--- src/rtl/id_ex_stage_if.sv ---
// ID/EX boundary bundle: decoded ID fields and forwarding sources in, the
// ID/EX pipeline register, stall request and stall counter out.
interface id_ex_stage_if #(
    parameter int unsigned PCW  = 30,
    parameter int unsigned CNTW = 16
);
    logic            id_valid;
    logic [5:0]      id_op;
    logic [4:0]      id_rs;
    logic [4:0]      id_rt;
    logic [4:0]      id_rd;
    logic [4:0]      id_shamt;
    logic [5:0]      id_func;
    logic [PCW-1:0]  id_pc;
    logic [31:0]     id_ra;
    logic [31:0]     id_rb;
    logic            id_regwr;
    logic            id_regdst;
    logic            id_memrd;
    logic            id_memwr;
    logic            flush;
    logic [31:0]     ex_alure;
    logic            mem_regwr;
    logic [4:0]      mem_wreg;
    logic [31:0]     mem_data;

    logic            stall;
    logic            ex_valid;
    logic            ex_regwr;
    logic            ex_memrd;
    logic            ex_memwr;
    logic [4:0]      ex_wreg;
    logic [5:0]      ex_op;
    logic [5:0]      ex_func;
    logic [4:0]      ex_shamt;
    logic [PCW-1:0]  ex_pc;
    logic [15:0]     ex_imm;
    logic [31:0]     ex_a;
    logic [31:0]     ex_b;
    logic [CNTW-1:0] stall_cnt;

    modport slave (
        input  id_valid, id_op, id_rs, id_rt, id_rd, id_shamt, id_func, id_pc,
        input  id_ra, id_rb, id_regwr, id_regdst, id_memrd, id_memwr, flush,
        input  ex_alure, mem_regwr, mem_wreg, mem_data,
        output stall, ex_valid, ex_regwr, ex_memrd, ex_memwr, ex_wreg, ex_op,
        output ex_func, ex_shamt, ex_pc, ex_imm, ex_a, ex_b, stall_cnt
    );

    modport master (
        output id_valid, id_op, id_rs, id_rt, id_rd, id_shamt, id_func, id_pc,
        output id_ra, id_rb, id_regwr, id_regdst, id_memrd, id_memwr, flush,
        output ex_alure, mem_regwr, mem_wreg, mem_data,
        input  stall, ex_valid, ex_regwr, ex_memrd, ex_memwr, ex_wreg, ex_op,
        input  ex_func, ex_shamt, ex_pc, ex_imm, ex_a, ex_b, stall_cnt
    );
endinterface

--- src/rtl/id_ex_stage.sv ---
// ID/EX pipeline register with ID-stage operand forwarding, load-use stall
// detection and a saturating stall counter.
module id_ex_stage #(
    parameter int unsigned PCW  = 30,
    parameter int unsigned CNTW = 16
) (
    input  logic          clk,
    input  logic          reset,
    id_ex_stage_if.slave  bus
);
    localparam logic [CNTW-1:0] CntOne = CNTW'(1);
    localparam logic [CNTW-1:0] CntMax = {CNTW{1'b1}};

    logic            ex_valid_q, ex_valid_d;
    logic            ex_regwr_q, ex_regwr_d;
    logic            ex_memrd_q, ex_memrd_d;
    logic            ex_memwr_q, ex_memwr_d;
    logic [4:0]      ex_wreg_q, ex_wreg_d;
    logic [5:0]      ex_op_q, ex_op_d;
    logic [5:0]      ex_func_q, ex_func_d;
    logic [4:0]      ex_shamt_q, ex_shamt_d;
    logic [PCW-1:0]  ex_pc_q, ex_pc_d;
    logic [15:0]     ex_imm_q, ex_imm_d;
    logic [31:0]     ex_a_q, ex_a_d;
    logic [31:0]     ex_b_q, ex_b_d;
    logic [CNTW-1:0] stall_cnt_q, stall_cnt_d;

    logic [4:0]  wreg;
    logic [31:0] fwd_a, fwd_b;
    logic        ex_fwd_ok;
    logic        stall;

    always_comb begin
        if (bus.id_op == 6'b000011 ||
            (bus.id_op == 6'b000000 && bus.id_func == 6'b001001 && bus.id_rd == 5'd31)) begin
            wreg = 5'd31;
        end else begin
            wreg = bus.id_regdst ? bus.id_rd : bus.id_rt;
        end

        // A load in EX has no result yet; only ALU results forward from EX.
        ex_fwd_ok = ex_valid_q && ex_regwr_q && !ex_memrd_q;

        if (bus.id_rs == 5'd0)                                 fwd_a = '0;
        else if (ex_fwd_ok && ex_wreg_q == bus.id_rs)          fwd_a = bus.ex_alure;
        else if (bus.mem_regwr && bus.mem_wreg == bus.id_rs)   fwd_a = bus.mem_data;
        else                                                   fwd_a = bus.id_ra;

        if (bus.id_rt == 5'd0)                                 fwd_b = '0;
        else if (ex_fwd_ok && ex_wreg_q == bus.id_rt)          fwd_b = bus.ex_alure;
        else if (bus.mem_regwr && bus.mem_wreg == bus.id_rt)   fwd_b = bus.mem_data;
        else                                                   fwd_b = bus.id_rb;

        // rt is compared for every opcode, even ones that never read it.
        stall = bus.id_valid && !bus.flush && ex_valid_q && ex_memrd_q && ex_regwr_q &&
                (ex_wreg_q != 5'd0) && (ex_wreg_q == bus.id_rs || ex_wreg_q == bus.id_rt);
    end

    always_comb begin
        ex_valid_d  = 1'b0;
        ex_regwr_d  = 1'b0;
        ex_memrd_d  = 1'b0;
        ex_memwr_d  = 1'b0;
        ex_wreg_d   = '0;
        ex_op_d     = '0;
        ex_func_d   = '0;
        ex_shamt_d  = '0;
        ex_pc_d     = '0;
        ex_imm_d    = '0;
        ex_a_d      = '0;
        ex_b_d      = '0;
        stall_cnt_d = stall_cnt_q;

        if (!bus.flush && !stall) begin
            ex_valid_d = bus.id_valid;
            ex_regwr_d = bus.id_valid && bus.id_regwr;
            ex_memrd_d = bus.id_valid && bus.id_memrd;
            ex_memwr_d = bus.id_valid && bus.id_memwr;
            ex_wreg_d  = wreg;
            ex_op_d    = bus.id_op;
            ex_func_d  = bus.id_func;
            ex_shamt_d = bus.id_shamt;
            ex_pc_d    = bus.id_pc;
            ex_imm_d   = {bus.id_rd, bus.id_shamt, bus.id_func};
            ex_a_d     = fwd_a;
            ex_b_d     = fwd_b;
        end

        if (stall && stall_cnt_q != CntMax) begin
            stall_cnt_d = stall_cnt_q + CntOne;
        end
    end

    always_ff @(posedge clk) begin
        if (!reset) begin
            ex_valid_q  <= 1'b0;
            ex_regwr_q  <= 1'b0;
            ex_memrd_q  <= 1'b0;
            ex_memwr_q  <= 1'b0;
            ex_wreg_q   <= '0;
            ex_op_q     <= '0;
            ex_func_q   <= '0;
            ex_shamt_q  <= '0;
            ex_pc_q     <= '0;
            ex_imm_q    <= '0;
            ex_a_q      <= '0;
            ex_b_q      <= '0;
            stall_cnt_q <= '0;
        end else begin
            ex_valid_q  <= ex_valid_d;
            ex_regwr_q  <= ex_regwr_d;
            ex_memrd_q  <= ex_memrd_d;
            ex_memwr_q  <= ex_memwr_d;
            ex_wreg_q   <= ex_wreg_d;
            ex_op_q     <= ex_op_d;
            ex_func_q   <= ex_func_d;
            ex_shamt_q  <= ex_shamt_d;
            ex_pc_q     <= ex_pc_d;
            ex_imm_q    <= ex_imm_d;
            ex_a_q      <= ex_a_d;
            ex_b_q      <= ex_b_d;
            stall_cnt_q <= stall_cnt_d;
        end
    end

    assign bus.stall     = stall;
    assign bus.ex_valid  = ex_valid_q;
    assign bus.ex_regwr  = ex_regwr_q;
    assign bus.ex_memrd  = ex_memrd_q;
    assign bus.ex_memwr  = ex_memwr_q;
    assign bus.ex_wreg   = ex_wreg_q;
    assign bus.ex_op     = ex_op_q;
    assign bus.ex_func   = ex_func_q;
    assign bus.ex_shamt  = ex_shamt_q;
    assign bus.ex_pc     = ex_pc_q;
    assign bus.ex_imm    = ex_imm_q;
    assign bus.ex_a      = ex_a_q;
    assign bus.ex_b      = ex_b_q;
    assign bus.stall_cnt = stall_cnt_q;
endmodule

--- src/flat_wrapper.sv ---
// flat-port wrapper written by rule: the top's interface ports become plain ports
module id_ex_stage_flat 
#(
    parameter int unsigned PCW  = 30,
    parameter int unsigned CNTW = 16
)
  (clk, reset, bus_id_valid, bus_id_op, bus_id_rs, bus_id_rt, bus_id_rd, bus_id_shamt, bus_id_func, bus_id_pc, bus_id_ra, bus_id_rb, bus_id_regwr, bus_id_regdst, bus_id_memrd, bus_id_memwr, bus_flush, bus_ex_alure, bus_mem_regwr, bus_mem_wreg, bus_mem_data, bus_stall, bus_ex_valid, bus_ex_regwr, bus_ex_memrd, bus_ex_memwr, bus_ex_wreg, bus_ex_op, bus_ex_func, bus_ex_shamt, bus_ex_pc, bus_ex_imm, bus_ex_a, bus_ex_b, bus_stall_cnt);
  id_ex_stage_if #(.PCW(PCW), .CNTW(CNTW)) bus_i ();
  input  logic clk;
  input  logic reset;
  input wire logic [$bits(bus_i.id_valid)-1:0] bus_id_valid;
  input wire logic [$bits(bus_i.id_op)-1:0] bus_id_op;
  input wire logic [$bits(bus_i.id_rs)-1:0] bus_id_rs;
  input wire logic [$bits(bus_i.id_rt)-1:0] bus_id_rt;
  input wire logic [$bits(bus_i.id_rd)-1:0] bus_id_rd;
  input wire logic [$bits(bus_i.id_shamt)-1:0] bus_id_shamt;
  input wire logic [$bits(bus_i.id_func)-1:0] bus_id_func;
  input wire logic [$bits(bus_i.id_pc)-1:0] bus_id_pc;
  input wire logic [$bits(bus_i.id_ra)-1:0] bus_id_ra;
  input wire logic [$bits(bus_i.id_rb)-1:0] bus_id_rb;
  input wire logic [$bits(bus_i.id_regwr)-1:0] bus_id_regwr;
  input wire logic [$bits(bus_i.id_regdst)-1:0] bus_id_regdst;
  input wire logic [$bits(bus_i.id_memrd)-1:0] bus_id_memrd;
  input wire logic [$bits(bus_i.id_memwr)-1:0] bus_id_memwr;
  input wire logic [$bits(bus_i.flush)-1:0] bus_flush;
  input wire logic [$bits(bus_i.ex_alure)-1:0] bus_ex_alure;
  input wire logic [$bits(bus_i.mem_regwr)-1:0] bus_mem_regwr;
  input wire logic [$bits(bus_i.mem_wreg)-1:0] bus_mem_wreg;
  input wire logic [$bits(bus_i.mem_data)-1:0] bus_mem_data;
  output wire logic [$bits(bus_i.stall)-1:0] bus_stall;
  output wire logic [$bits(bus_i.ex_valid)-1:0] bus_ex_valid;
  output wire logic [$bits(bus_i.ex_regwr)-1:0] bus_ex_regwr;
  output wire logic [$bits(bus_i.ex_memrd)-1:0] bus_ex_memrd;
  output wire logic [$bits(bus_i.ex_memwr)-1:0] bus_ex_memwr;
  output wire logic [$bits(bus_i.ex_wreg)-1:0] bus_ex_wreg;
  output wire logic [$bits(bus_i.ex_op)-1:0] bus_ex_op;
  output wire logic [$bits(bus_i.ex_func)-1:0] bus_ex_func;
  output wire logic [$bits(bus_i.ex_shamt)-1:0] bus_ex_shamt;
  output wire logic [$bits(bus_i.ex_pc)-1:0] bus_ex_pc;
  output wire logic [$bits(bus_i.ex_imm)-1:0] bus_ex_imm;
  output wire logic [$bits(bus_i.ex_a)-1:0] bus_ex_a;
  output wire logic [$bits(bus_i.ex_b)-1:0] bus_ex_b;
  output wire logic [$bits(bus_i.stall_cnt)-1:0] bus_stall_cnt;
  assign bus_i.id_valid = bus_id_valid;
  assign bus_i.id_op = bus_id_op;
  assign bus_i.id_rs = bus_id_rs;
  assign bus_i.id_rt = bus_id_rt;
  assign bus_i.id_rd = bus_id_rd;
  assign bus_i.id_shamt = bus_id_shamt;
  assign bus_i.id_func = bus_id_func;
  assign bus_i.id_pc = bus_id_pc;
  assign bus_i.id_ra = bus_id_ra;
  assign bus_i.id_rb = bus_id_rb;
  assign bus_i.id_regwr = bus_id_regwr;
  assign bus_i.id_regdst = bus_id_regdst;
  assign bus_i.id_memrd = bus_id_memrd;
  assign bus_i.id_memwr = bus_id_memwr;
  assign bus_i.flush = bus_flush;
  assign bus_i.ex_alure = bus_ex_alure;
  assign bus_i.mem_regwr = bus_mem_regwr;
  assign bus_i.mem_wreg = bus_mem_wreg;
  assign bus_i.mem_data = bus_mem_data;
  assign bus_stall = bus_i.stall;
  assign bus_ex_valid = bus_i.ex_valid;
  assign bus_ex_regwr = bus_i.ex_regwr;
  assign bus_ex_memrd = bus_i.ex_memrd;
  assign bus_ex_memwr = bus_i.ex_memwr;
  assign bus_ex_wreg = bus_i.ex_wreg;
  assign bus_ex_op = bus_i.ex_op;
  assign bus_ex_func = bus_i.ex_func;
  assign bus_ex_shamt = bus_i.ex_shamt;
  assign bus_ex_pc = bus_i.ex_pc;
  assign bus_ex_imm = bus_i.ex_imm;
  assign bus_ex_a = bus_i.ex_a;
  assign bus_ex_b = bus_i.ex_b;
  assign bus_stall_cnt = bus_i.stall_cnt;
  id_ex_stage #(.PCW(PCW), .CNTW(CNTW)) u_core (.clk(clk), .reset(reset), .bus(bus_i));
endmodule
--- config.mk ---
export PLATFORM = ihp-sg13g2
export DESIGN_NAME = id_ex_stage_flat
export DESIGN_NICKNAME = d
export VERILOG_FILES = /design/src/rtl/id_ex_stage_if.sv /design/src/rtl/id_ex_stage.sv /design/src/flat_wrapper.sv
export SDC_FILE = /design/constraint.sdc
export NUM_CORES = 1
export LEC_CHECK = 0
export BUFFER_PORTS_ARGS = -buffer_cell sg13g2_buf_4
export CAP_MARGIN = 20
export CELL_PAD_IN_SITES_DETAIL_PLACEMENT = 1
export CELL_PAD_IN_SITES_GLOBAL_PLACEMENT = 2
export CORE_ASPECT_RATIO = 2
export CORE_MARGIN = 22
export CORE_UTILIZATION = 30
export DETAILED_ROUTE_END_ITERATION = 12
export PLACE_DENSITY_LB_ADDON = 0.2
export SYNTH_ARGS = -nofsm -noshare
export SYNTH_HDL_FRONTEND = slang
export SYNTH_SLANG_ARGS = --single-unit
--- constraint.sdc ---
create_clock -name clk -period 1.5 [get_ports clk]
set_clock_uncertainty 0.2 [all_clocks]
set_input_delay 0 -clock clk [delete_from_list [all_inputs] [get_ports clk]]
set_output_delay 0 -clock clk [all_outputs]
set_load 0.02 [all_outputs]
### Word-level counts from Yosys, hierarchy flattened

Cells that the tools add are included.

| word-level totals | value |
|---|---|
| bits in registers | 152 |
| logic and storage cells | 61 |

| operators by class | value |
|---|---|
| $add $sub $neg | 1 |
| equal/unequal tests | 8 |
| mux-type cells | 6 |
| bitwise logic cells | 2 |
| reduce and logical (&&, ||, !) cells | 31 |

Operators with widths:

| operator | number |
|---|---|
| $mux 32 | 4 |
| $eq 5x5->1 | 4 |
| $logic_and 1x1->1 | 19 |
| $add 16x1->16 const B | 1 |
| $ne 16x16->1 const B | 1 |
| $logic_not 5->1 | 2 |
| $mux 5 | 2 |
| $eq 6x2->1 const B | 1 |
| $eq 6x4->1 const B | 1 |
| $logic_not 6->1 | 1 |
| $reduce_or 3->1 | 2 |
| $eq 5x5->1 const B | 1 |
| $reduce_bool 5->1 | 1 |
| $logic_not 1->1 | 3 |
| $logic_or 1x1->1 | 2 |
| $not 1->1 | 2 |
| $reduce_and 2->1 | 1 |

### Logic depth before layout (Yosys ltp)

Gate-level depths: netlist of run 1.

| depth | value |
|---|---|
| depth in word-level cells | 11 |
| gate-level depth with buffers | 8 |
| mapped depth without buffers | 5 |

### Least setup slack after synthesis of run 1

OpenSTA, ideal clock, no wires.

| timing | value |
|---|---|
| kind | register -> register |
| start | register u_core.stall_cnt_q[1] (netlist: u_core.bus.stall_cnt[1]) |
| end | register u_core.stall_cnt_q[12] (netlist: u_core.bus.stall_cnt[12]) |
| arrival | 1.160 ns |
| setup slack | 0.018 ns |
| stages on the path, launching flop included | 7 |
| period minus slack after synthesis | 1.482 ns |
| cells stage by stage | dfrbpq_1 > nand4_1 > or2_1 > buf_4 > or2_2 > nor4_2 > mux2_1 |

| on the way | value |
|---|---|
| word-level cells in the longest chain between the ends | 2 |

RTL lines:

| what | RTL line | source |
|---|---|---|
| start: declaration | id_ex_stage.sv:26 | `logic [CNTW-1:0] stall_cnt_q, stall_cnt_d;` |
| start signal: assignment | id_ex_stage.sv:122 | `stall_cnt_q <= stall_cnt_d;` |
| parallel branches: the longest is 2 deep, another holds $add 16x1->16 | -- |  |

Parallel ways; which one is timed is not known.
A chain may end at the register's enable or synchronous reset.

### Worst setup path in the final report of run 1

| timing | value |
|---|---|
| start | register u_core.ex_wreg_q[3] (netlist: u_core.bus.ex_wreg[3]) |
| end | register u_core.ex_a_q[26] (netlist: u_core.bus.ex_a[26]) |

| on the way | value |
|---|---|
| word-level cells in the longest chain between the ends | 7 |

RTL lines:

| what | RTL line | source |
|---|---|---|
| start: declaration | id_ex_stage.sv:18 | `logic [4:0] ex_wreg_q, ex_wreg_d;` |
| start signal: assignment | id_ex_stage.sv:114 | `ex_wreg_q <= ex_wreg_d;` |
| $eq 5x5->1 (tied with other cells) | id_ex_stage.sv:45, id_ex_stage.sv:56 |  |
| $logic_or 1x1->1 or $logic_and 1x1->1 (tied branches) | id_ex_stage.sv:56, id_ex_stage.sv:55 |  |
| $logic_and 1x1->1 | id_ex_stage.sv:56 | `(ex_wreg_q != 5'd0) && (ex_wreg_q == bus.id_rs \|\| ex_wreg_q == bus.id_rt);` |
| $logic_not 1->1 | id_ex_stage.sv:74 | `if (!bus.flush && !stall) begin` |
| $logic_and 1x1->1 | id_ex_stage.sv:74 |  |
| $not 1->1 (no source line) | -- |  |
| $reduce_or 3->1 (no source line) | -- |  |
| end signal: assignment | id_ex_stage.sv:106 | `ex_a_q <= '0;` |
| end signal: assignment | id_ex_stage.sv:120 | `ex_a_q <= ex_a_d;` |
| end: declaration | id_ex_stage.sv:24 | `logic [31:0] ex_a_q, ex_a_d;` |

Parallel ways exist; a longest one is shown, timed or not.

==> impl_summary.txt, run 1 <==
----------------------------------------------------
[Worst hold path]
  Number of cells on the worst hold path ... 6
  Startpoint of the tightest hold check path ... bus_mem_wreg[1]
  Hold path endpoint ... u_core.bus.ex_b[21]$_SDFF_PP0_
  Min-Delay Path Class ... primary input to register

[Clock tree]
  Clock Tree Root ... buf_16
  Clock Sinks ... 141
  Total CTS buffers ... 49
  Maximum clock path buffer count ... 3
  Htree depth ... 5
  CTS tree ... done
  Clock latency reported for the late side of the worst-skew pair ... 0.29 ns
  Reg clk slew, reported paths ... 0.02 ns

[GRT]
  Global-route wire length before repair ... 76,000 µm
  Global-route usage over all layers ... 0.113
  Via count of the first global-routing pass ... 8,772
  Overflow left after global routing ... 0
  Maximum number of pins on one net before global-route repair ... 17
  Initial antenna violation count ... 0

[Floorplanning]
  Initial Utilization ... 0.306
  Tap Count ... 0
  Core Footprint ... 0.0407 mm²
  Top-level I/O count ... 357
  Floorplan row count ... 75
  Die width ... 188 µm
  Die extent in y ... 332 µm
  DIE AREA ... 0.0624 mm²

[Place]
  Post-detailed-placement half-perimeter wirelength ... 36,100 µm
  Gpl congestion ... 0.603
  Buffers on Ports ... 356
  Placed cells ... 1,272

[Cells and area]
  Layout cell share with drive strength beyond 1 ... 0.343
  Area growth from synthesis to final layout ... 110%
  Final Net Count ... 1,761
  Diodes inserted ... 0
  Final core utilization ... 0.641
  Post-route non-filler standard cell count ... 1,568

[Route]
  Detail-routed via count per cell ... 5.37
  Total via count after detailed routing ... 8,422
  DRC errors left ... 0
  Routed wl Metal4 ... 1420 µm
  Sum of routed wire length over all layers ... 54,000 µm
  Initial drt markers ... 498
  First-pass iteration count of the detailed router ... 5
  Top routing layer in use ... Metal5
  Metal3 layer wire length in the routed design ... 21,300 µm
  Wirelength per Cell ... 34.4 µm
  Remaining antenna violation count ... 0
  Detailed-routing wirelength on Metal2 ... 31,200 µm

[Synth]
  Area share of the leading cell type in the synthesized netlist ... 0.555
  Cell accounting for the most synthesized area ... dfrbpq_1
  Synth Register Bits ... 141
  Synth warnings ... 1
  Synth top area cells ... dfrbpq_1 56%, a221oi_1 7.5%, nor2_1 6.2%
  Proportion of synthesized chip area in sequential cells ... 0.555
  Post-synth cell types ... 36
  Gate count after technology mapping ... 720
  Synthesized area divided by synthesized cell count ... 17.3 µm²
  Synth Cell Area ... 0.0124 mm²

[Timing]
  Final count of pins violating max slew ... 0
  Final-layout worst hold slack ... 0.0381 ns
  Worst-Margin Slew ... 0.394 ns
  Unrepaired setup endpoints after global routing ... yes
  Number of max-fanout violations in the final report ... 1
  Final worst slack ... -0.0192 ns
  Worst slew margin relative to its limit ... 0.843
  Share of the clock period used by the worst path ... 1.01
  Final TNS setup ... -0.0445 ns
  Maximum clock frequency ... 658 MHz
  Number of endpoints with negative hold slack in the final report ... 0
  Final min period ... 1.52 ns
  Setup violators final ... 5

[Worst setup path]
  Critical register-to-register path startpoint ... u_core.bus.ex_wreg[3]$_SDFF_PN0_
  Critical path startpoint category ... register
  Critical Path RT ... 1.41 ns
  Crit path capture type ... register
  Maximum fanout encountered on the critical timing path ... 8
  Startpoint-to-endpoint class of the critical path ... register to register
  Reg2reg setup slack ... -0.02 ns
  Data arrival time of the critical path ... 1.43 ns
  Number of cells traversed by the worst register-to-register path ... 8
  Capture point of the worst reg-to-reg path ... u_core.bus.ex_a[26]$_SDFF_PP0_

[Power]
  Leakage power figure ... 1060 nW
  Power Density ... 509 mW/mm²
  Worst ir drop on vdd ... 27,800 µV

[Status]
  Outcome ... complete, but fails checks
  Violations in the final reports ... max-fanout violations, negative setup slack

[Job]
  Max capacitance violation total ... 0

----------------------------------------------------
-- area by class of cell --
type / instances / area (µm²)
fillers: 2450 / 14600
repair buffers: 720 / 10800
flip-flops and latches: 141 / 6910
multi-input cells: 438 / 4670
clock buffers: 49 / 2220
tie cells: 141 / 1020
inverters: 66 / 361
clock inverters: 13 / 70.8
-- Yosys cell counts --
library cell / count
nor3_1: 10
nand2b_2: 1
or4_1: 1
and4_1: 1
inv_2: 1
nor2b_1: 2
nand4_1: 10
buf_8: 5
o21ai_1: 10
or2_1: 2
a21oi_1: 41
or3_1: 2
a21o_1: 1
and3_1: 3
nor3_2: 2
xor2_1: 18
dfrbpq_1: 141
and2_1: 12
nor4_2: 5
nor2_2: 2
nor4_1: 13
a22oi_1: 33
inv_1: 65
or2_2: 1
buf_2: 22
mux2_1: 13
nand2_2: 2
nor2_1: 107
nand2_1: 72
nand2b_1: 2
tiehi: 1
xnor2_1: 2
buf_1: 40
a221oi_1: 64
nand3_1: 6
buf_4: 7
-- metal layers --
layer   GRT usage  up-vias
Metal2      0.309     4073
Metal3      0.156      199
Metal1          -     4146
Metal4    0.00234        4
Metal5          0        -
-- sequential cells by signal, indices dropped and copies added (netlist names) --
| signal | count |
|---|---|
| u_core.bus.stall_cnt | 16 |
| u_core.bus.ex_a | 32 |
| u_core.bus.ex_regwr | 1 |
| u_core.bus.ex_valid | 1 |
| u_core.bus.ex_pc | 30 |
| u_core.bus.ex_memrd | 1 |
| u_core.bus.ex_memwr | 1 |
| u_core.bus.ex_imm | 16 |
| u_core.bus.ex_wreg | 5 |
| u_core.bus.ex_b | 32 |
| u_core.bus.ex_op | 6 |
-- critical path, stage by stage, from the launching register on --
cell      delay, ns
dfrbpq_2       0.21
xor2_1         0.14
nor3_2         0.06
a22oi_1        0.16
buf_8          0.13
o21ai_1        0.08
buf_8          0.12
buf_1          0.08
a221oi_1       0.16
-- cells by family (layout without fill, tap and decap cells) --
group | after synthesis | count (layout) | share of synthesized area
simple gates | 256 | 256 | 0.174
xor+xnor | 20 | 20 | 0.0233
mux | 13 | 13 | 0.0190
flops | 141 | 141 | 0.555
other cells | 1 | 141 | 0.000584
compound gates | 149 | 149 | 0.142
buf+inv | 140 | 848 | 0.0861
-- power by group --
| part | internal (W) | switching (W) |
|---|---|---|
| Sequential | 0.00526 | 0.0000385 |
| Combinational | 0.000898 | 0.000580 |
| Clock | 0.00475 | 0.00175 |
-- worst max-delay path by stage --
stage,slack (ns),from,end
final,-0.02,u_core.bus.ex_wreg[3]$_SDFF_PN0_,u_core.bus.ex_a[26]$_SDFF_PP0_
after global routing,-0.11,u_core.bus.ex_wreg[0]$_SDFF_PN0_,u_core.bus.ex_a[22]$_SDFF_PP0_
after detailed placement,-0.17,u_core.bus.ex_wreg[3]$_SDFF_PN0_,u_core.bus.ex_b[5]$_SDFF_PP0_
after CTS,0.000001,u_core.bus.ex_wreg[3]$_SDFF_PN0_,u_core.bus.ex_pc[29]$_SDFF_PN0_
after global placement,-0.01,bus_mem_wreg[1],u_core.bus.ex_a[26]$_SDFF_PP0_
after floorplan,0.02,u_core.bus.stall_cnt[1]$_SDFFE_PN0P_,u_core.bus.stall_cnt[12]$_SDFFE_PN0P_
-- stage by stage --
stage               setup slack [ns]  cell area (µm²)  power, W
floorplan                     0.0185            13500   0.00564
global placement             -0.0140            19300   0.00626
detailed placement            -0.172            19300   0.00627
CTS                      0.000000999            25400    0.0131
global route                  -0.106            26100    0.0136
finish                       -0.0192            26100    0.0133
-- cell usage in the layout, fill, tap and decap left out, types with 37 or more instances in the layout --
| cell | n |
|---|---|
| dfrbpq_1 | 137 |
| a21oi_1 | 37 |
| dlygate4sd3_1 | 224 |
| tiehi | 141 |
| a221oi_1 | 64 |
| buf_4 | 366 |
| buf_1 | 70 |
| inv_1 | 78 |
| nand2_1 | 72 |
| nor2_1 | 77 |
| buf_16 | 59 |
-- what timing repair did --
| action | CTS | global route |
|---|---|---|
| gates cloned | 0 | 0 |
| endpoints found under the setup margin | 87 | 125 |
| hold buffers | 223 | 1 |
| resized for setup | 16 | 83 |
| pin swaps | 8 | 12 |
| endpoints found under the hold margin | 140 | 1 |
| setup buffers | 3 | 7 |
No activity file was read; power rests on OpenSTA's default activity.
==> run 2, diff against run 1 <==
- MAX_ROUTING_LAYER: unset -> Metal4
==> impl_summary.txt, run 2 (synthesis gave the netlist of run 1 again) <==
----------------------------------------------------
[Timing]
  Number of max-fanout violations in the final report ... 1 (unchanged)
  Final worst slack ... -0.0113 ns (+0.00794 ns)
  Maximum clock frequency ... 662 MHz (+0.53%)
  Number of endpoints with negative hold slack in the final report ... 0 (unchanged)
  Setup violators final ... 3 (-2)
  Final min period ... 1.51 ns (-0.00794 ns)
  Share of the clock period used by the worst path ... 1.01 (-0.00530)
  Worst-Margin Slew ... 0.394 ns (-0.0000799 ns)
  Worst slew margin relative to its limit ... 0.843 (about the same)
  Final count of pins violating max slew ... 0 (unchanged)
  Unrepaired setup endpoints after global routing ... yes

[Cells and area]
  Layout cell share with drive strength beyond 1 ... 0.342 (-0.000638)
  Area growth from synthesis to final layout ... 110% (about the same)
  Most common library cell in the layout ignoring fill and taps ... buf_4
  Leading cell types in the layout, fill and taps excluded ... 366 x buf_4, 224 x dlygate4sd3_1, 141 x tiehi, 137 x dfrbpq_1, 78 x inv_1
  Final Net Count ... 1,761 (unchanged)
  Post-route non-filler standard cell count ... 1,568 (unchanged)
  Area of all placed cells without fillers ... 0.0261 mm² (about the same)
  Diodes inserted ... 0 (unchanged)

[GRT]
  Global-route wire length before repair ... 76,600 µm (+0.68%)
  Initial antenna violation count ... 0 (unchanged)
  Global-route usage over all layers ... 0.156 (+0.0436)
  Via count of the first global-routing pass ... 8,816 (+0.50%)
  Overflow left after global routing ... 0 (unchanged)
  Maximum number of pins on one net before global-route repair ... 17 (unchanged)

[Status]
  Violations in the final reports ... max-fanout violations, negative setup slack
  Outcome ... complete, but fails checks

[Route]
  Routed wl Metal4 ... 1410 µm (-0.56%)
  Total via count after detailed routing ... 8,330 (-1.1%)
  Metal3 layer wire length in the routed design ... 21,400 µm (+0.28%)
  Detail-routed via count per cell ... 5.31 (-1.1%)
  Initial drt markers ... 484 (-2.8%)
  Remaining antenna violation count ... 0 (unchanged)
  Detailed-routing wirelength on Metal2 ... 31,400 µm (+0.63%)
  Sum of routed wire length over all layers ... 54,200 µm (+0.35%)
  DRC errors left ... 0 (unchanged)
  Wirelength per Cell ... 34.6 µm (+0.35%)
  First-pass iteration count of the detailed router ... 5 (unchanged)

[Worst setup path]
  Critical path startpoint category ... register
  Crit path buf inv count ... 3 (unchanged)
  Top Family by Delay on Critical Path ... compound AO/OA/AOI/OAI gates
  Crit path capture type ... register
  Highest-delay cell along the critical path ... dfrbpq_2
  Data arrival time of the critical path ... 1.45 ns (+0.02 ns)
  Startpoint-to-endpoint class of the critical path ... register to register
  Largest stage delay, worst path ... 0.21 ns (about the same)
  Critical Path Most Common Cell ... buf_8
  Critical path, cell by cell ... xor2_1 > nor3_2 > a22oi_1 > buf_8 > o21ai_1 > buf_8 > buf_2 > a221oi_1
  Reg2reg setup slack ... -0.01 ns (about the same)
  Critical Path RT ... 1.44 ns (+0.03 ns)
  Maximum fanout encountered on the critical timing path ... 7 (-1)

[Place]
  Gpl congestion ... 0.759 (+26%)
  Buffers on Ports ... 356 (unchanged)
  Placed cells ... 1,272 (unchanged)
  Pre-CTS WS ... -0.172 ns (unchanged)
  Post-detailed-placement half-perimeter wirelength ... 36,100 µm (unchanged)
  Post-detailed-placement cell area ... 0.0193 mm² (unchanged)

[Power]
  Leakage power figure ... 1060 nW (-0.13%)
  Net Sw Frac ... 0.179 (+0.000543)
  Part of the power in registers ... 0.399 (about the same)
  Clock power share ... 0.490 (about the same)
  Psw ... 0.00237 W (+0.39%)
  Worst ir drop on vdd ... 13,000 µV (-53%)
  Post-route total power ... 0.0133 W (about the same)
  Internal power component ... 0.0109 W (about the same)
  Combinational share of power ... 0.112 (about the same)
  Power Density ... 509 mW/mm² (about the same)

[Floorplanning]
  Die width ... 188 µm (unchanged)
  Tap Count ... 0 (unchanged)
  Initial Utilization ... 0.306 (unchanged)
  Core Footprint ... 0.0407 mm² (unchanged)
  Die extent in y ... 332 µm (unchanged)
  DIE AREA ... 0.0624 mm² (unchanged)
  Floorplan row count ... 75 (unchanged)
  Top-level I/O count ... 357 (unchanged)

[Worst hold path]
  Min-Delay Path Class ... primary input to register

[Clock tree]
  Reg clk slew, reported paths ... 0.02 ns (about the same)
  Total CTS buffers ... 49 (unchanged)
  Maximum clock path buffer count ... 3 (unchanged)
  Clock latency reported for the late side of the worst-skew pair ... 0.29 ns (about the same)
  CTS tree ... done
  Clock Tree Root ... buf_16
  Clock Sinks ... 141 (unchanged)
  Htree depth ... 5 (unchanged)

[Job]
  Max capacitance violation total ... 0 (unchanged)

----------------------------------------------------
-- run 2: cell types whose count changed in the layout (fill, tap and decap cells not counted) --
cell,delta
buf_2,-1
buf_16,+1
buf_8,-1
buf_1,+1
-- run 2: stage by stage --
step / TNS (ns) / hold WS (ns) / util
2_1_floorplan: 0 / -0.116 / -
3_3_place_gp: -0.0245 / -0.0530 / 0.475
3_5_place_dp: -3.08 / -0.0500 / 0.475
4_1_cts: 0 / 0.000611 / 0.624
5_1_grt: -2.91 / 0.0116 / 0.642
6_report: -0.0128 / 0.0397 / 0.642
-- run 2: area by class of cell --
| type | count | area (µm²) |
|---|---|---|
| inverter | 66 | 361 |
| timing repair buffer | 720 | 10800 |
| sequential | 141 | 6910 |
| clock inverter | 13 | 70.8 |
| fill | 2455 | 14600 |
| clock buffer | 49 | 2220 |
| multi-input combinational | 438 | 4670 |
| tie | 141 | 1020 |
-- run 2: power groups by stage --
stage	sequential, W	clock (W)	combinational [W]
floorplan	0.00539	0	0.000251
global placement	0.00532	0	0.000941
detailed placement	0.00532	0	0.000950
CTS	0.00529	0.00650	0.00135
global route	0.00530	0.00674	0.00157
finish	0.00529	0.00651	0.00148
-- run 2: layer usage --
layer   track usage  share of wire  vias to the layer above
Metal1            -              -                     4148
Metal2        0.310           0.58                     3983
Metal3        0.156           0.39                      199
Metal4      0.00234          0.026                        0
Metal5            -              0                        -
-- run 2: worst min-delay path, stage by stage --
cell,delay [ns]
buf_4,0.06
xnor2_1,0.08
and4_1,0.11
buf_8,0.09
a22oi_1,0.07
a221oi_1,0.07
-- run 2: what timing repair did --
item                                   4_1_cts  5_1_grt
setup endpoints to repair                   87      125
gates resized for setup                     16       83
setup buffers                                3        7
cloned                                       0        0
hold buffers                               223        1
pin swaps                                    8       15
endpoints found under the hold margin      140        1
-- run 2: path summary, 6_finish.rpt --
check / from / end / depth (start not counted)
setup / recovery: u_core.bus.ex_wreg[3]$_SDFF_PN0_ / u_core.bus.ex_b[27]$_SDFF_PP0_ / 8
hold reg to reg: u_core.bus.stall_cnt[15]$_SDFFE_PN0P_ / u_core.bus.stall_cnt[15]$_SDFFE_PN0P_ / 1
setup reg to reg: u_core.bus.ex_wreg[3]$_SDFF_PN0_ / u_core.bus.ex_b[27]$_SDFF_PP0_ / 8
hold / removal: bus_mem_wreg[4] / u_core.bus.ex_b[21]$_SDFF_PP0_ / 6
==> run 3, diff against run 2 <==
- ABC_AREA: unset -> 1
- CORE_UTILIZATION: 30 -> 29
==> impl_summary.txt, run 3 <==
----------------------------------------------------
[GRT]
  Global-route wire length before repair ... 74,100 µm (-3.2%)
  Overflow left after global routing ... 0 (unchanged)
  Initial antenna violation count ... 0 (unchanged)
  Global-route usage over all layers ... 0.144 (-0.0121)
  Maximum number of pins on one net before global-route repair ... 17 (unchanged)
  Via count of the first global-routing pass ... 9,080 (+3.0%)

[Synth]
  Synthesized area divided by synthesized cell count ... 14.9 µm² (-14%)
  Primary FF master, synth ... dfrbpq_1
  Cell accounting for the most synthesized area ... dfrbpq_1
  Proportion of synthesized chip area in sequential cells ... 0.548 (-0.00725)
  Synth warnings ... 1 (unchanged)
  Most used standard cell by instance count after synthesis ... nand2_1
  Area share of the leading cell type in the synthesized netlist ... 0.548 (-0.00725)
  Most used standard cells in the synthesized netlist ... 153 x nand2_1, 141 x dfrbpq_1, 132 x o21ai_1, 107 x inv_1, 102 x nor2_1
  Post-synth cell types ... 29 (-19%)
  Synth Register Bits ... 141 (unchanged)
  Synth Cell Area ... 0.0126 mm² (+1.3%)
  Gate count after technology mapping ... 845 (+17%)
  Synth top area cells ... dfrbpq_1 55%, o21ai_1 9.5%, nand2_1 8.8%

[Worst setup path]
  Critical Path Most Common Cell ... nor3_2
  Critical path startpoint category ... register
  Startpoint-to-endpoint class of the critical path ... register to register
  Crit path capture type ... register
  Critical path, cell by cell ... buf_8 > inv_2 > nor3_2 > nand4_1 > buf_2 > nor3_2 > nand3_1 > nor3_2 > buf_8 > nor3_1 > nor2b_2 > nor2_1
  Reg2reg setup slack ... -0.11 ns (-0.10 ns)
  Largest stage delay, worst path ... 0.20 ns (about the same)
  Capture point of the worst reg-to-reg path ... u_core.bus.stall_cnt[3]$_SDFFE_PN0P_
  Number of cells traversed by the worst register-to-register path ... 12 (+4)
  Maximum fanout encountered on the critical timing path ... 7 (unchanged)
  Critical register-to-register path startpoint ... u_core.bus.stall_cnt[2]$_SDFFE_PN0P_
  Data arrival time of the critical path ... 1.59 ns (+0.14 ns)
  Critical Path RT ... 1.48 ns (+0.04 ns)
  Highest-delay cell along the critical path ... dfrbpq_2

[Timing]
  Setup violators final ... 48 (+45)
  Worst-Margin Slew ... 0.263 ns (-0.132 ns)
  Worst slew margin relative to its limit ... 0.895 (+0.0525)
  Final worst slack ... -0.114 ns (-0.103 ns)
  Final min period ... 1.61 ns (+0.103 ns)
  Number of max-fanout violations in the final report ... 1 (unchanged)
  Share of the clock period used by the worst path ... 1.08 (+0.0685)
  Unrepaired setup endpoints after global routing ... yes
  Final count of pins violating max slew ... 0 (unchanged)
  Final TNS setup ... -1.49 ns (-1.47 ns)
  Number of endpoints with negative hold slack in the final report ... 0 (unchanged)
  Maximum clock frequency ... 620 MHz (-6.4%)

[Floorplanning]
  Floorplan row count ... 77 (+2.7%)
  Top-level I/O count ... 357 (unchanged)
  Die extent in y ... 339 µm (+2.1%)
  Initial Utilization ... 0.295 (-0.0109)
  Die width ... 191 µm (+1.8%)
  Core Footprint ... 0.0428 mm² (+5.1%)
  Tap Count ... 0 (unchanged)
  DIE AREA ... 0.0648 mm² (+3.9%)

[Route]
  Initial drt markers ... 369 (-24%)
  Wirelength per Cell ... 29.6 µm (-14%)
  Routed wl Metal4 ... 726 µm (-49%)
  Detail-routed via count per cell ... 4.75 (-11%)
  Sum of routed wire length over all layers ... 51,200 µm (-5.5%)
  Metal3 layer wire length in the routed design ... 20,500 µm (-4.2%)
  Total via count after detailed routing ... 8,209 (-1.5%)
  Detailed-routing wirelength on Metal2 ... 30,000 µm (-4.5%)
  Remaining antenna violation count ... 0 (unchanged)
  DRC errors left ... 0 (unchanged)
  First-pass iteration count of the detailed router ... 4 (-1)

[Clock tree]
  Clock latency reported for the late side of the worst-skew pair ... 0.29 ns (about the same)
  Clock Tree Root ... buf_16
  Reg clk slew, reported paths ... 0.02 ns (about the same)
  Maximum clock path buffer count ... 3 (unchanged)
  Total CTS buffers ... 49 (unchanged)
  Clock Sinks ... 141 (unchanged)
  CTS tree ... done
  Htree depth ... 5 (unchanged)

[Power]
  Power Density ... 484 mW/mm² (-4.8%)
  Leakage power figure ... 1100 nW (+4.2%)
  Combinational share of power ... 0.117 (+0.005)
  Post-route total power ... 0.0133 W (+0.17%)
  Part of the power in registers ... 0.398 (about the same)
  Clock power share ... 0.485 (-0.005)
  Psw ... 0.00233 W (-1.9%)
  Internal power component ... 0.0110 W (+0.62%)
  Worst ir drop on vdd ... 9650 µV (-26%)
  Net Sw Frac ... 0.175 (-0.00364)

[Place]
  Post-detailed-placement half-perimeter wirelength ... 33,900 µm (-6.2%)
  Pre-CTS WS ... -0.0718 ns (+0.100 ns)
  Buffers on Ports ... 356 (unchanged)
  Gpl congestion ... 0.722 (-4.8%)

[Cells and area]
  Most common library cell in the layout ignoring fill and taps ... buf_4
  Leading cell types in the layout, fill and taps excluded ... 371 x buf_4, 252 x dlygate4sd3_1, 141 x tiehi, 134 x nand2_1
  Diodes inserted ... 0 (unchanged)
  Area growth from synthesis to final layout ... 118%
  Final Net Count ... 1,922 (+9.1%)
  Layout cell share with drive strength beyond 1 ... 0.361 (+0.0190)

[Job]
  Max capacitance violation total ... 0 (unchanged)

[Worst hold path]
  Min-Delay Path Class ... primary input to register
  Startpoint of the tightest hold check path ... bus_id_shamt[3]
  Number of cells on the worst hold path ... 3 (-3)
  Hold path endpoint ... u_core.bus.ex_imm[9]$_SDFF_PN0_

[Status]
  Violations in the final reports ... max-fanout violations, negative setup slack
  Outcome ... complete, but fails checks

----------------------------------------------------
==> run 3: cell types whose count changed in the layout (fill, tap and decap cells not counted), sizes merged, moves of 28 or more <==
| cell | change |
|---|---|
| o21ai | +122 |
| nand2 | +82 |
| a221oi | -64 |
| nor2b | +50 |
| inv | +48 |
| a22oi | -30 |
| dlygate4sd3 | +28 |
==> run 3: what timing repair did <==
item                       in CTS  in global routing
pin swaps                      43                 34
hold buffers                  252                  0
hold endpoints to repair      140                  0
setup buffers                  13                 16
resized for setup             101                 84
setup endpoints to repair      95                130
==> run 3: metal layers <==
metal	vias up	share of wire	global-route usage
Metal1	4383	-	-
Metal2	3738	0.59	0.282
Metal3	88	0.40	0.148
Metal4	0	0.014	0.00203
Metal5	-	0	-
==> run 3: metrics by stage <==
stage,utilization,area [µm²],std cells,hold WS (ns)
finish,0.643,27500,1729,0.0501
global route,0.643,27500,1729,0.00209
CTS,0.628,26900,1715,0.000332
detailed placement,0.462,19800,1389,-0.0458
global placement,0.462,19800,1389,-0.0476
floorplan,-,13600,985,-0.110
==> run 3: how the worst max path moves through the flow <==
| stage | depth (start not counted) | startpoint | slack, ns | endpoint |
|---|---|---|---|---|
| floorplan | 10 | u_core.bus.stall_cnt[0]$_SDFFE_PN0P_ | 0.04 | u_core.bus.stall_cnt[0]$_SDFFE_PN0P_ |
| global placement | 10 | u_core.bus.ex_wreg[1]$_SDFF_PN0_ | -0.05 | u_core.bus.ex_a[29]$_SDFF_PP0_ |
| detailed placement | 12 | u_core.bus.stall_cnt[2]$_SDFFE_PN0P_ | -0.07 | u_core.bus.stall_cnt[14]$_SDFFE_PN0P_ |
| CTS | 10 | u_core.bus.stall_cnt[1]$_SDFFE_PN0P_ | -0.09 | u_core.bus.stall_cnt[0]$_SDFFE_PN0P_ |
| global route | 12 | u_core.bus.stall_cnt[1]$_SDFFE_PN0P_ | -0.20 | u_core.bus.stall_cnt[5]$_SDFFE_PN0P_ |
| finish | 12 | u_core.bus.stall_cnt[2]$_SDFFE_PN0P_ | -0.11 | u_core.bus.stall_cnt[3]$_SDFFE_PN0P_ |
==> run 3: worst max-delay path, delay by kind of cell (launching register included) <==
family                 cells  cell delay (ns)
AND/OR/NAND/NOR            8             0.75
flip-flops                 1             0.20
buffers and inverters      4             0.35
==> run 3: cell type report <==
cell class / instances / area [µm²]
clock inverters: 13 / 70.8
flip-flops and latches: 141 / 6920
inverters: 114 / 650
clock buffers: 49 / 2220
tie cells: 141 / 1020
repair buffers: 741 / 11600
fillers: 2668 / 15300
multi-input cells: 530 / 4940
==> run 3: cell families (layout without fill, tap and decap cells) <==
kind of cell	Yosys count	after routing	synth area share
and+or+nand+nor	362	362	0.232
buffers and inverters	173	917	0.0919
AOI/OAI and AO/OA	156	156	0.113
DFF	141	141	0.548
xor gates and xnor gates	12	12	0.0138
other	1	141	0.000576
==> run 3: power groups by stage <==
stage / Sequential [W] / Clock (W) / Combinational (W)
floorplan: 0.00539 / 0 / 0.000290
global placement: 0.00532 / 0 / 0.000955
detailed placement: 0.00532 / 0 / 0.000961
CTS: 0.00529 / 0.00649 / 0.00146
global route: 0.00530 / 0.00671 / 0.00166
finish: 0.00529 / 0.00646 / 0.00156
